## src/rtl/bcd_pkg.sv

```systemverilog
// rtl/bcd_pkg.sv - shared types and sizing helper for the binary-to-BCD converter
package bcd_pkg;

   typedef logic [3:0] bcd_digit_t;

   typedef enum logic [1:0] {
      IDLE   = 2'd0,
      SHIFT  = 2'd1,
      FINISH = 2'd2,
      HOLD   = 2'd3
   } bcd_state_t;

   // 1233/4096 approximates log10(2), so this covers every value up to 2^width-1
   function automatic int bcd_digits(input int width);
      return (width * 1233) / 4096 + 1;
   endfunction

endpackage

```

## src/rtl/bcd_add3.sv

```systemverilog
// rtl/bcd_add3.sv - single-digit shift-and-add-3 correction
module bcd_add3
   import bcd_pkg::*;
(
   input  bcd_digit_t i_digit,
   output bcd_digit_t o_digit
);

   assign o_digit = (i_digit >= 4'd5) ? bcd_digit_t'(i_digit + 4'd3) : i_digit;

endmodule

```

## src/rtl/bcd_converter.sv

```systemverilog
// rtl/bcd_converter.sv - multi-cycle binary-to-BCD converter with valid/ready handshakes
module bcd_converter
   import bcd_pkg::*;
#(
   parameter int WIDTH  = 32,
   parameter int SIGNED = 0,
   parameter int DIGITS = bcd_digits(WIDTH),
   parameter int NDW    = $clog2(DIGITS + 1)
) (
   input  logic                clock,
   input  logic                reset,
   input  logic                in_valid,
   output logic                in_ready,
   input  logic [WIDTH-1:0]    in_bin,
   output logic                out_valid,
   input  logic                out_ready,
   output logic [4*DIGITS-1:0] out_bcd,
   output logic                out_neg,
   output logic [NDW-1:0]      out_ndigits
);

   localparam int CW       = $clog2(WIDTH + 1);
   localparam bit P_SIGNED = (SIGNED != 0);

   bcd_state_t          r_state;
   logic [WIDTH-1:0]    r_mag;
   logic [4*DIGITS-1:0] r_bcd;
   logic [CW-1:0]       r_cnt;
   logic                r_neg;
   logic                r_in_ready;
   logic                r_out_valid;
   logic                r_out_neg;
   logic [4*DIGITS-1:0] r_out_bcd;
   logic [NDW-1:0]      r_out_ndigits;

   logic [4*DIGITS-1:0] w_bcd_adj;
   logic                w_in_neg;
   logic [WIDTH-1:0]    w_in_mag;
   logic [NDW-1:0]      w_ndigits;

   genvar g;
   generate
      for (g = 0; g < DIGITS; g++) begin : g_add3
         bcd_add3 u_add3 (
            .i_digit (r_bcd[4*g +: 4]),
            .o_digit (w_bcd_adj[4*g +: 4])
         );
      end
   endgenerate

   // The most negative operand negates to itself, which read unsigned is the right magnitude
   assign w_in_neg = P_SIGNED & in_bin[WIDTH-1];
   assign w_in_mag = w_in_neg ? ((~in_bin) + WIDTH'(1)) : in_bin;

   always_comb begin
      w_ndigits = NDW'(1);
      for (int i = 0; i < DIGITS; i++) begin
         if (r_bcd[4*i +: 4] != 4'd0) begin
            w_ndigits = NDW'(i + 1);
         end
      end
   end

   always_ff @(posedge clock or negedge reset) begin
      if (!reset) begin
         r_state       <= IDLE;
         r_mag         <= '0;
         r_bcd         <= '0;
         r_cnt         <= '0;
         r_neg         <= 1'b0;
         r_in_ready    <= 1'b0;
         r_out_valid   <= 1'b0;
         r_out_neg     <= 1'b0;
         r_out_bcd     <= '0;
         r_out_ndigits <= '0;
      end else begin
         case (r_state)
            IDLE: begin
               if (r_in_ready && in_valid) begin
                  r_mag      <= w_in_mag;
                  r_neg      <= w_in_neg;
                  r_bcd      <= '0;
                  r_cnt      <= CW'(WIDTH);
                  r_in_ready <= 1'b0;
                  r_state    <= SHIFT;
               end else begin
                  r_in_ready <= 1'b1;
               end
            end
            SHIFT: begin
               r_bcd <= {w_bcd_adj[4*DIGITS-2:0], r_mag[WIDTH-1]};
               r_mag <= {r_mag[WIDTH-2:0], 1'b0};
               r_cnt <= r_cnt - CW'(1);
               if (r_cnt == CW'(1)) begin
                  r_state <= FINISH;
               end
            end
            FINISH: begin
               r_out_bcd     <= r_bcd;
               r_out_neg     <= r_neg;
               r_out_ndigits <= w_ndigits;
               r_out_valid   <= 1'b1;
               r_state       <= HOLD;
            end
            HOLD: begin
               // Result registers are left as-is after the handshake
               if (out_ready) begin
                  r_out_valid <= 1'b0;
                  r_in_ready  <= 1'b1;
                  r_state     <= IDLE;
               end
            end
            default: begin
               r_state <= IDLE;
            end
         endcase
      end
   end

   assign in_ready    = r_in_ready;
   assign out_valid   = r_out_valid;
   assign out_bcd     = r_out_bcd;
   assign out_neg     = r_out_neg;
   assign out_ndigits = r_out_ndigits;

endmodule
```

## config.mk

```make
export PLATFORM = asap7
export DESIGN_NAME = bcd_converter
export DESIGN_NICKNAME = d
export VERILOG_FILES = /design/src/rtl/bcd_pkg.sv /design/src/rtl/bcd_add3.sv /design/src/rtl/bcd_converter.sv
export SDC_FILE = /design/constraint.sdc
export NUM_CORES = 1
export LEC_CHECK = 0
export BUFFER_PORTS_ARGS = -buffer_cell BUFx3_ASAP7_75t_R
export CAP_MARGIN = 20
export CORE_MARGIN = 1
export CORE_UTILIZATION = 30
export CORNER = WC
export CTS_CLUSTER_DIAMETER = 40
export DETAILED_ROUTE_END_ITERATION = 12
export SLEW_MARGIN = 5
export SYNTH_ARGS = -nofsm -noshare
export SYNTH_HDL_FRONTEND = slang
export SYNTH_HIERARCHICAL = 1
export SYNTH_MINIMUM_KEEP_SIZE = 0
export SYNTH_SLANG_ARGS = --single-unit
```

## constraint.sdc

```tcl
# times in ps, capacitances in fF
create_clock -name clock -period 340 [get_ports clock]
set_input_delay 85 -clock clock [delete_from_list [all_inputs] [get_ports clock]]
set_output_delay 85 -clock clock [all_outputs]
set_load 0.5 [all_outputs]
```

==> reports/results.md, run 1 <==
| Result | Reported | Unit |
|---|---|---|
| Global-route wire length before repair | 3396 | um |
| Max FO, Critical Path | 7 | - |
| Time the final worst path needs with I/O delays and setup | 386.0 | ps |
| Beginning of the worst register-to-register path | in_ready | - |
| Portion of total power attributed to combinational logic | 0.542 | - |
| Total die area | 403.2 | um2 |
| Switching Power | 0.0006923 | W |
| Switching share of power | 0.3444 | - |
| Core Box Area | 321.4 | um2 |
| Outcome | complete, but fails checks | - |
| Wire length reported by the detailed router | 2178 | um |
| Crit. End Element | flip-flop | - |
| Post-layout net count | 1,015 | - |
| Height of the chip | 20.08 | um |
| Relative slew slack | 0.3555 | - |
| PD cells | 15,870 | mW/mm2 |
| Worst Clk Skew | 7.462 | ps |
| Register-to-Register Path Depth | 7 | - |
| Violations in the final reports | negative setup slack | - |
| Drt wl/cell | 1.938 | um |
| Total power | 0.002010 | W |
| CP startpoint kind | flip-flop | - |
| Number of cells traversed by the worst hold path | 3 | - |
| Highest clock rate | 2591 | MHz |
| LEAKAGE | 1334 | nW |
| Transition time at the pin with the least slew margin | 206.2 | ps |
| Synthesized instance count | 683 | - |
| Row Count | 66 | - |
| Global-route track usage on M4 | 0.02212 | - |
| Area grow syn2layout | 29.17 | % |
| Fin. max-slew vios | 0 | - |
| Antenna Nets Post-Route | 0 | - |
| Clock Tree Buf Depth | 2 | - |
| Post-synthesis instance area | 98.07 | um2 |
| Final worst-path cycle share | 1.135 | - |
| Routed length on M2 | 899 | um |
| Startpoint of the lowest-slack hold path | in_bin[0] | - |
| Worst Path Class, Setup | reg2reg | - |
| Final core utilization | 0.3941 | - |
| # Max-Cap Violations | 0 | - |
| Internal | 0.001316 | W |
| Number of cells in the finished layout apart from fillers | 1,124 | - |
| Clock latency reported for the late side of the worst-skew pair | 126 | ps |
| Diodes inserted | 0 | - |
| Total length of routed M3 wires | 1077 | um |
| TritonCTS clock tree | done | - |
| Internal reg-to-reg setup slack | -46 | ps |
| Boundary Pins | 83 | - |
| Global routing M2 resource utilization | 0.1509 | - |
| Final number of setup-violating endpoints | 120 | - |
| Hold Crit Class | in2reg | - |
| Die W | 20.08 | um |
| Effective utilization at floorplan | 0.3051 | - |
| Pre-Repair DR Iteration Count | 4 | - |
| Most used routing layer | M2 | - |
| Number of levels the H-tree was split into | 4 | - |
| FF-to-FF End | r_bcd[13] | - |
| DRC violations left | 0 | - |
| Post-Place Cells | 995 | - |
| Via count of the first global-routing pass | 6,741 | - |
| TritonCTS buffer count | 17 | - |
| Unrepaired setup endpoints after global routing | yes | - |
| Total length of routed M4 wires | 153 | um |
| Filler cell count | 1,569 | - |
| Mean area per synthesized cell | 0.1436 | um2 |
| Remaining Overflow, GRT | 0 | - |
| Required arrival time at the worst endpoint | 431 | ps |
| Synthesis warning total | 42 | - |
| Largest net degree at the start of global routing | 57 | - |
| Proportion of layout cells with a drive suffix above 1 | 0.4274 | - |
| Final hold viol count | 0 | - |
| Hold endpoint | r_mag[0] | - |
| Detailed placement HPWL | 1424 | um |
| Global-route usage over all layers | 0.06453 | - |
| Post-route setup slack | -46.01 | ps |
| Clock Power Share | 0.172 | - |
| Average via count per standard cell | 6.633 | - |
| Number of DRC violations after detailed-routing iteration 0 | 119 | - |
| Share of total power in sequential cells | 0.286 | - |
| IR Drop Worst-Case VDD | 0.005021 | V |
| Sinks on Clock Net | 126 | - |
| Final weighted congestion of routability-driven global placement | 0.5536 | - |
| Arrival time reported for the critical path endpoint | 477 | ps |
| M3 track demand over resource in global routing | 0.1272 | - |
| Post-Place Setup Slack | -9.807 | ps |
| Number of I/O port buffers | 81 | - |
| Root buffer cell | BUFx4 | - |
| Clock-pin slew on the worst setup and hold paths | 22 | ps |
| Overall via count from detail_route | 7,456 | - |
## final cells by class
cell class              instances  area (um2)  area share
clock buffers                  20       3.791     0.02993
tie cells                     127       5.555     0.04385
well taps                     132       3.849     0.03039
repair buffers                234       21.29      0.1680
clock inverters                12       1.064    0.008402
multi-input cells             324       36.49      0.2881
inverters                     149       6.867     0.05421
flip-flops and latches        126       47.76      0.3771
## power by group through the flow
stage / clock network, W / registers, W / logic, W
after floorplan: 0 / 0.000573 / 0.000768
after global placement: 0 / 0.000581 / 0.000929
after detailed placement: 0 / 0.000581 / 0.000934
after CTS: 0.000351 / 0.000575 / 0.00104
after global routing: 0.000363 / 0.000582 / 0.00114
final: 0.000346 / 0.000575 / 0.00109
## how the worst max path moves through the flow
stage                    start   endpoint  slack [ps]
floorplan           r_state[0]  r_mag[10]          -7
global route          in_ready   in_ready         -55
detailed placement  r_state[0]   r_cnt[4]         -10
global placement    r_state[0]   r_cnt[4]          -8
CTS                   in_ready   in_ready         -45
finish                in_ready  r_bcd[13]         -46
## worst max-delay path, stage by stage, from the launching register on
cell and delay [ps]:
DFFASRHQNx1 94, INVx2 20, BUFx2 35, AO21x2 43, BUFx6f 29, NAND2x2 44
BUFx6f 45, AO32x1 40
## cells in the final DEF, fill, tap and decap left out, types with 4 or more instances in the layout
cell type    count
INVx1          131
OA21x2          52
OAI21x1         11
OA222x2         31
AND2x2           5
OA211x2         23
AO32x1          44
NAND2x1          7
BUFx2          114
BUFx10          16
AND4x1          10
INVx3            4
XOR2x2           9
TIEHIx1        126
AO21x1          18
BUFx12f          4
BUFx3           85
INVx2           17
AOI21x1         13
OR3x1           41
NOR2x1          30
DFFASRHQNx1    126
BUFx6f          29
AO21x2          11
INVx4            4
## registers in the layout, summed over array words and instances, names as in the netlist
register,flops
out_ndigits,4
r_mag,32
r_state,2
r_bcd,40
in_ready,1
out_bcd,40
out_valid,1
r_cnt,6
## repair_timing
action	CTS	global route
endpoints found under the setup margin	82	149
hold buffers	26	11
pin swaps	10	5
gates resized for setup	27	27
gates cloned	7	4
setup buffers	33	16
endpoints found under the hold margin	53	12
## stage by stage
stage | setup TNS, ps | hold WS, ps | cell area, um2
final | -3235 | 20.43 | 126.7
after global routing | -4467 | 13.98 | 126.7
after CTS | -2639 | 0.1315 | 123.5
after detailed placement | -185.0 | 84.06 | 112.6
after global placement | -161.7 | 83.32 | 112.6
after floorplan | -421.9 | 56.75 | 103.5
## routing by layer
layer,vias up,part of all wire
M7,-,0
M6,0,0
M5,0,0.022
M4,56,0.070
M3,369,0.49
M2,4244,0.41
M1,2787,-
No activity file was read; power rests on OpenSTA's default activity.
==> run 2: changes to the inputs <==
==> constraint.sdc (replaced) <==
# times in ps, capacitances in fF
create_clock -name clock -period 340 [get_ports clock]
set_input_delay 17 -clock clock [delete_from_list [all_inputs] [get_ports clock]]
set_output_delay 17 -clock clock [all_outputs]
set_load 0.5 [all_outputs]
==> reports/results.md, run 2 (synthesis results as in run 1) <==
| Result | Reported | Unit | Delta |
|---|---|---|---|
| Overall via count from detail_route | 7,537 | - | was 7,456 |
| Number of levels the H-tree was split into | 4 | - | unchanged |
| Clock latency reported for the late side of the worst-skew pair | 123 | ps | was 126 ps |
| Routed length on M2 | 864 | um | was 899 um |
| Post-route setup slack | -4.589 | ps | was -46.01 ps |
| Global-route usage over all layers | 0.06547 | - | was 0.06453 |
| IR Drop Worst-Case VDD | 0.004829 | V | was 0.005021 V |
| Highest cell delay on the worst timing path | 109 | ps | was 94 ps |
| Proportion of layout cells with a drive suffix above 1 | 0.4283 | - | was 0.4274 |
| Total die area | 403.2 | um2 | unchanged |
| Remaining Overflow, GRT | 0 | - | unchanged |
| Max FO, Critical Path | 23 | - | was 7 |
| Final worst-path cycle share | 1.013 | - | was 1.135 |
| Post-Place Setup Slack | -7.684 | ps | was -9.807 ps |
| Final number of setup-violating endpoints | 40 | - | was 120 |
| Final hold viol count | 0 | - | unchanged |
| FF-to-FF End | r_mag[14] | - | was r_bcd[13] |
| Fin. max-slew vios | 0 | - | unchanged |
| Global-route wire length before repair | 3459 | um | was 3396 um |
| Largest net degree at the start of global routing | 54 | - | was 57 |
| Pre-Repair DR Iteration Count | 4 | - | unchanged |
| Number of I/O port buffers | 81 | - | unchanged |
| Violations in the final reports | negative setup slack | - | unchanged |
| Unrepaired setup endpoints after global routing | yes | - | unchanged |
| Average via count per standard cell | 6.635 | - | was 6.633 |
| CP cell instances | BUFx4f > NAND2x1 > BUFx6f > OA222x2 | - | was INVx2 > BUFx2 > AO21x2 > BUFx6f > NAND2x2 > BUFx6f > AO32x1 |
| Total length of routed M4 wires | 178 | um | was 153 um |
| Share of total power in sequential cells | 0.302 | - | was 0.286 |
| Cell at the slowest stage of the critical path | DFFASRHQNx1 | - | unchanged |
| Diodes inserted | 0 | - | unchanged |
| TritonCTS clock tree | done | - | unchanged |
| Height of the chip | 20.08 | um | unchanged |
| Number of DRC violations after detailed-routing iteration 0 | 222 | - | was 119 |
| Area grow syn2layout | 28.56 | % | was 29.17% |
| Relative slew slack | 0.5364 | - | was 0.3555 |
| Drt wl/cell | 1.919 | um | was 1.938 um |
| Switching share of power | 0.3377 | - | was 0.3444 |
| Internal reg-to-reg setup slack | -5 | ps | was -46 ps |
| Wire length reported by the detailed router | 2180 | um | was 2178 um |
| Beginning of the worst register-to-register path | r_state[1] | - | was in_ready |
| Time the final worst path needs with I/O delays and setup | 344.6 | ps | was 386.0 ps |
| Via count of the first global-routing pass | 6,744 | - | was 6,741 |
| PD cells | 15,080 | mW/mm2 | was 15,870 mW/mm2 |
| Portion of total power attributed to combinational logic | 0.511 | - | was 0.542 |
| Die W | 20.08 | um | unchanged |
| Internal | 0.001257 | W | was 0.001316 W |
| Commonest non-fill, non-tap cells in the layout | BUFx2 (141), INVx1 (135), DFFASRHQNx1 (126), TIEHIx1 (126), BUFx3 (88) | - | was INVx1 (131), DFFASRHQNx1 (126), TIEHIx1 (126) |
| DRC violations left | 0 | - | unchanged |
| Clock-pin slew on the worst setup and hold paths | 21 | ps | was 22 ps |
| Outcome | complete, but fails checks | - | unchanged |
| Total power | 0.001901 | W | was 0.002010 W |
| Root buffer cell | BUFx4 | - | unchanged |
| Sinks on Clock Net | 126 | - | unchanged |
| TritonCTS buffer count | 17 | - | unchanged |
| Worst Clk Skew | 7.445 | ps | was 7.462 ps |
| Effective utilization at floorplan | 0.3051 | - | unchanged |
| Total length of routed M3 wires | 1087 | um | was 1077 um |
| Detailed placement HPWL | 1413 | um | was 1424 um |
| Hold Crit Class | in2async | - | was in2reg |
| Arrival time reported for the critical path endpoint | 433 | ps | was 477 ps |
| Register-to-Register Path Depth | 4 | - | was 7 |
| Transition time at the pin with the least slew margin | 148.3 | ps | was 206.2 ps |
| Required arrival time at the worst endpoint | 428 | ps | was 431 ps |
| Final design area excluding fillers | 126.1 | um2 | was 126.7 um2 |
| # Max-Cap Violations | 0 | - | unchanged |
| Highest clock rate | 2902 | MHz | was 2591 MHz |
| Placed Area | 112.2 | um2 | was 112.6 um2 |
| Worst Path Class, Setup | reg2reg | - | unchanged |
| LEAKAGE | 1305 | nW | was 1334 nW |
| Post-layout net count | 1,029 | - | was 1,015 |
| Boundary Pins | 83 | - | unchanged |
| Antenna Nets Post-Route | 0 | - | unchanged |
| Row Count | 66 | - | unchanged |
| Crit. End Element | flip-flop | - | unchanged |
| CP startpoint kind | flip-flop | - | unchanged |
| Core Box Area | 321.4 | um2 | unchanged |
| Switching Power | 0.0006419 | W | was 0.0006923 W |
| Final weighted congestion of routability-driven global placement | 0.5493 | - | was 0.5536 |
| Most common cell after layout, fill and taps aside | BUFx2 | - | was INVx1 |
| Clock Power Share | 0.187 | - | was 0.172 |
| Clock Tree Buf Depth | 2 | - | unchanged |
## run 2: cell types whose count changed in the layout (fill, tap and decap cells not counted), moves of 2 or more
cell / delta
BUFx6f: -11
BUFx8: +2
INVx1: +4
INVx5: -3
BUFx10: +2
INVx2: -4
BUFx2: +27
INVx4: -3
BUFx12f: -4
BUFx3: +3
## run 2: timing repair
| item | 4_1_cts | 5_1_grt |
|---|---|---|
| setup buffers | 1 | 1 |
| endpoints found under the setup margin | 57 | 105 |
| pin swaps | 5 | 5 |
| hold endpoints to repair | 130 | 1 |
| cloned | 1 | 3 |
| hold buffers | 106 | 1 |
## run 2: layout make-up
cell class	instances	area [um2]
Tap cell	132	3.849
Multi-Input combinational cell	324	36.26
Clock buffer	26	4.695
Fill cell	1532	195.3
Clock inverter	4	0.3062
Tie cell	127	5.555
Timing Repair Buffer	248	20.83
Sequential cell	126	47.76
Inverter	149	6.809
## run 2: power groups by stage
stage          clock (W)  combinational (W)  sequential (W)
6_report        0.000355           0.000971        0.000575
5_1_grt         0.000374            0.00102        0.000581
4_1_cts         0.000361           0.000962        0.000575
3_5_place_dp           0           0.000927        0.000580
3_3_place_gp           0           0.000924        0.000580
2_1_floorplan          0           0.000768        0.000573
## run 2: how the worst max path moves through the flow
stage / startpoint / endpoint / slack (ps) / cells after the start
finish: r_state[1] / r_mag[14] / -5 / 4
global route: r_state[0] / r_bcd[7] / -11 / 6
CTS: r_state[0] / r_mag[15] / -1 / 5
detailed placement: r_state[0] / r_mag[22] / -8 / 6
global placement: r_state[0] / out_bcd[19] / -4 / 5
floorplan: r_state[0] / r_mag[10] / -7 / 5
## run 2: stage by stage
step	TNS (ps)	utilization	std cells	hold WS, ps
finish	-77.17	0.3923	1136	2.802
global route	-811.7	0.3923	1136	0.8385
CTS	-6.166	0.3902	1131	2.032
detailed placement	-203.8	0.3491	993	47.35
global placement	-108.7	0.3491	993	49.18
floorplan	-421.9	-	808	-11.25
## run 2: per-layer routing
metal  GRT usage  up-vias  share of wire
M4       0.02212       56          0.082
M3        0.1271      425           0.50
M1             -     2813              -
M5       0.01435        2          0.021
M2        0.1569     4241           0.40
M6             0        0         0.0018
M7             0        -              0
## run 2: critical path, delay by kind of cell (launching register included)
kind	cells	cell delay, ps
simple gates	1	37
flops	1	109
compound gates	1	58
buf+inv	2	101
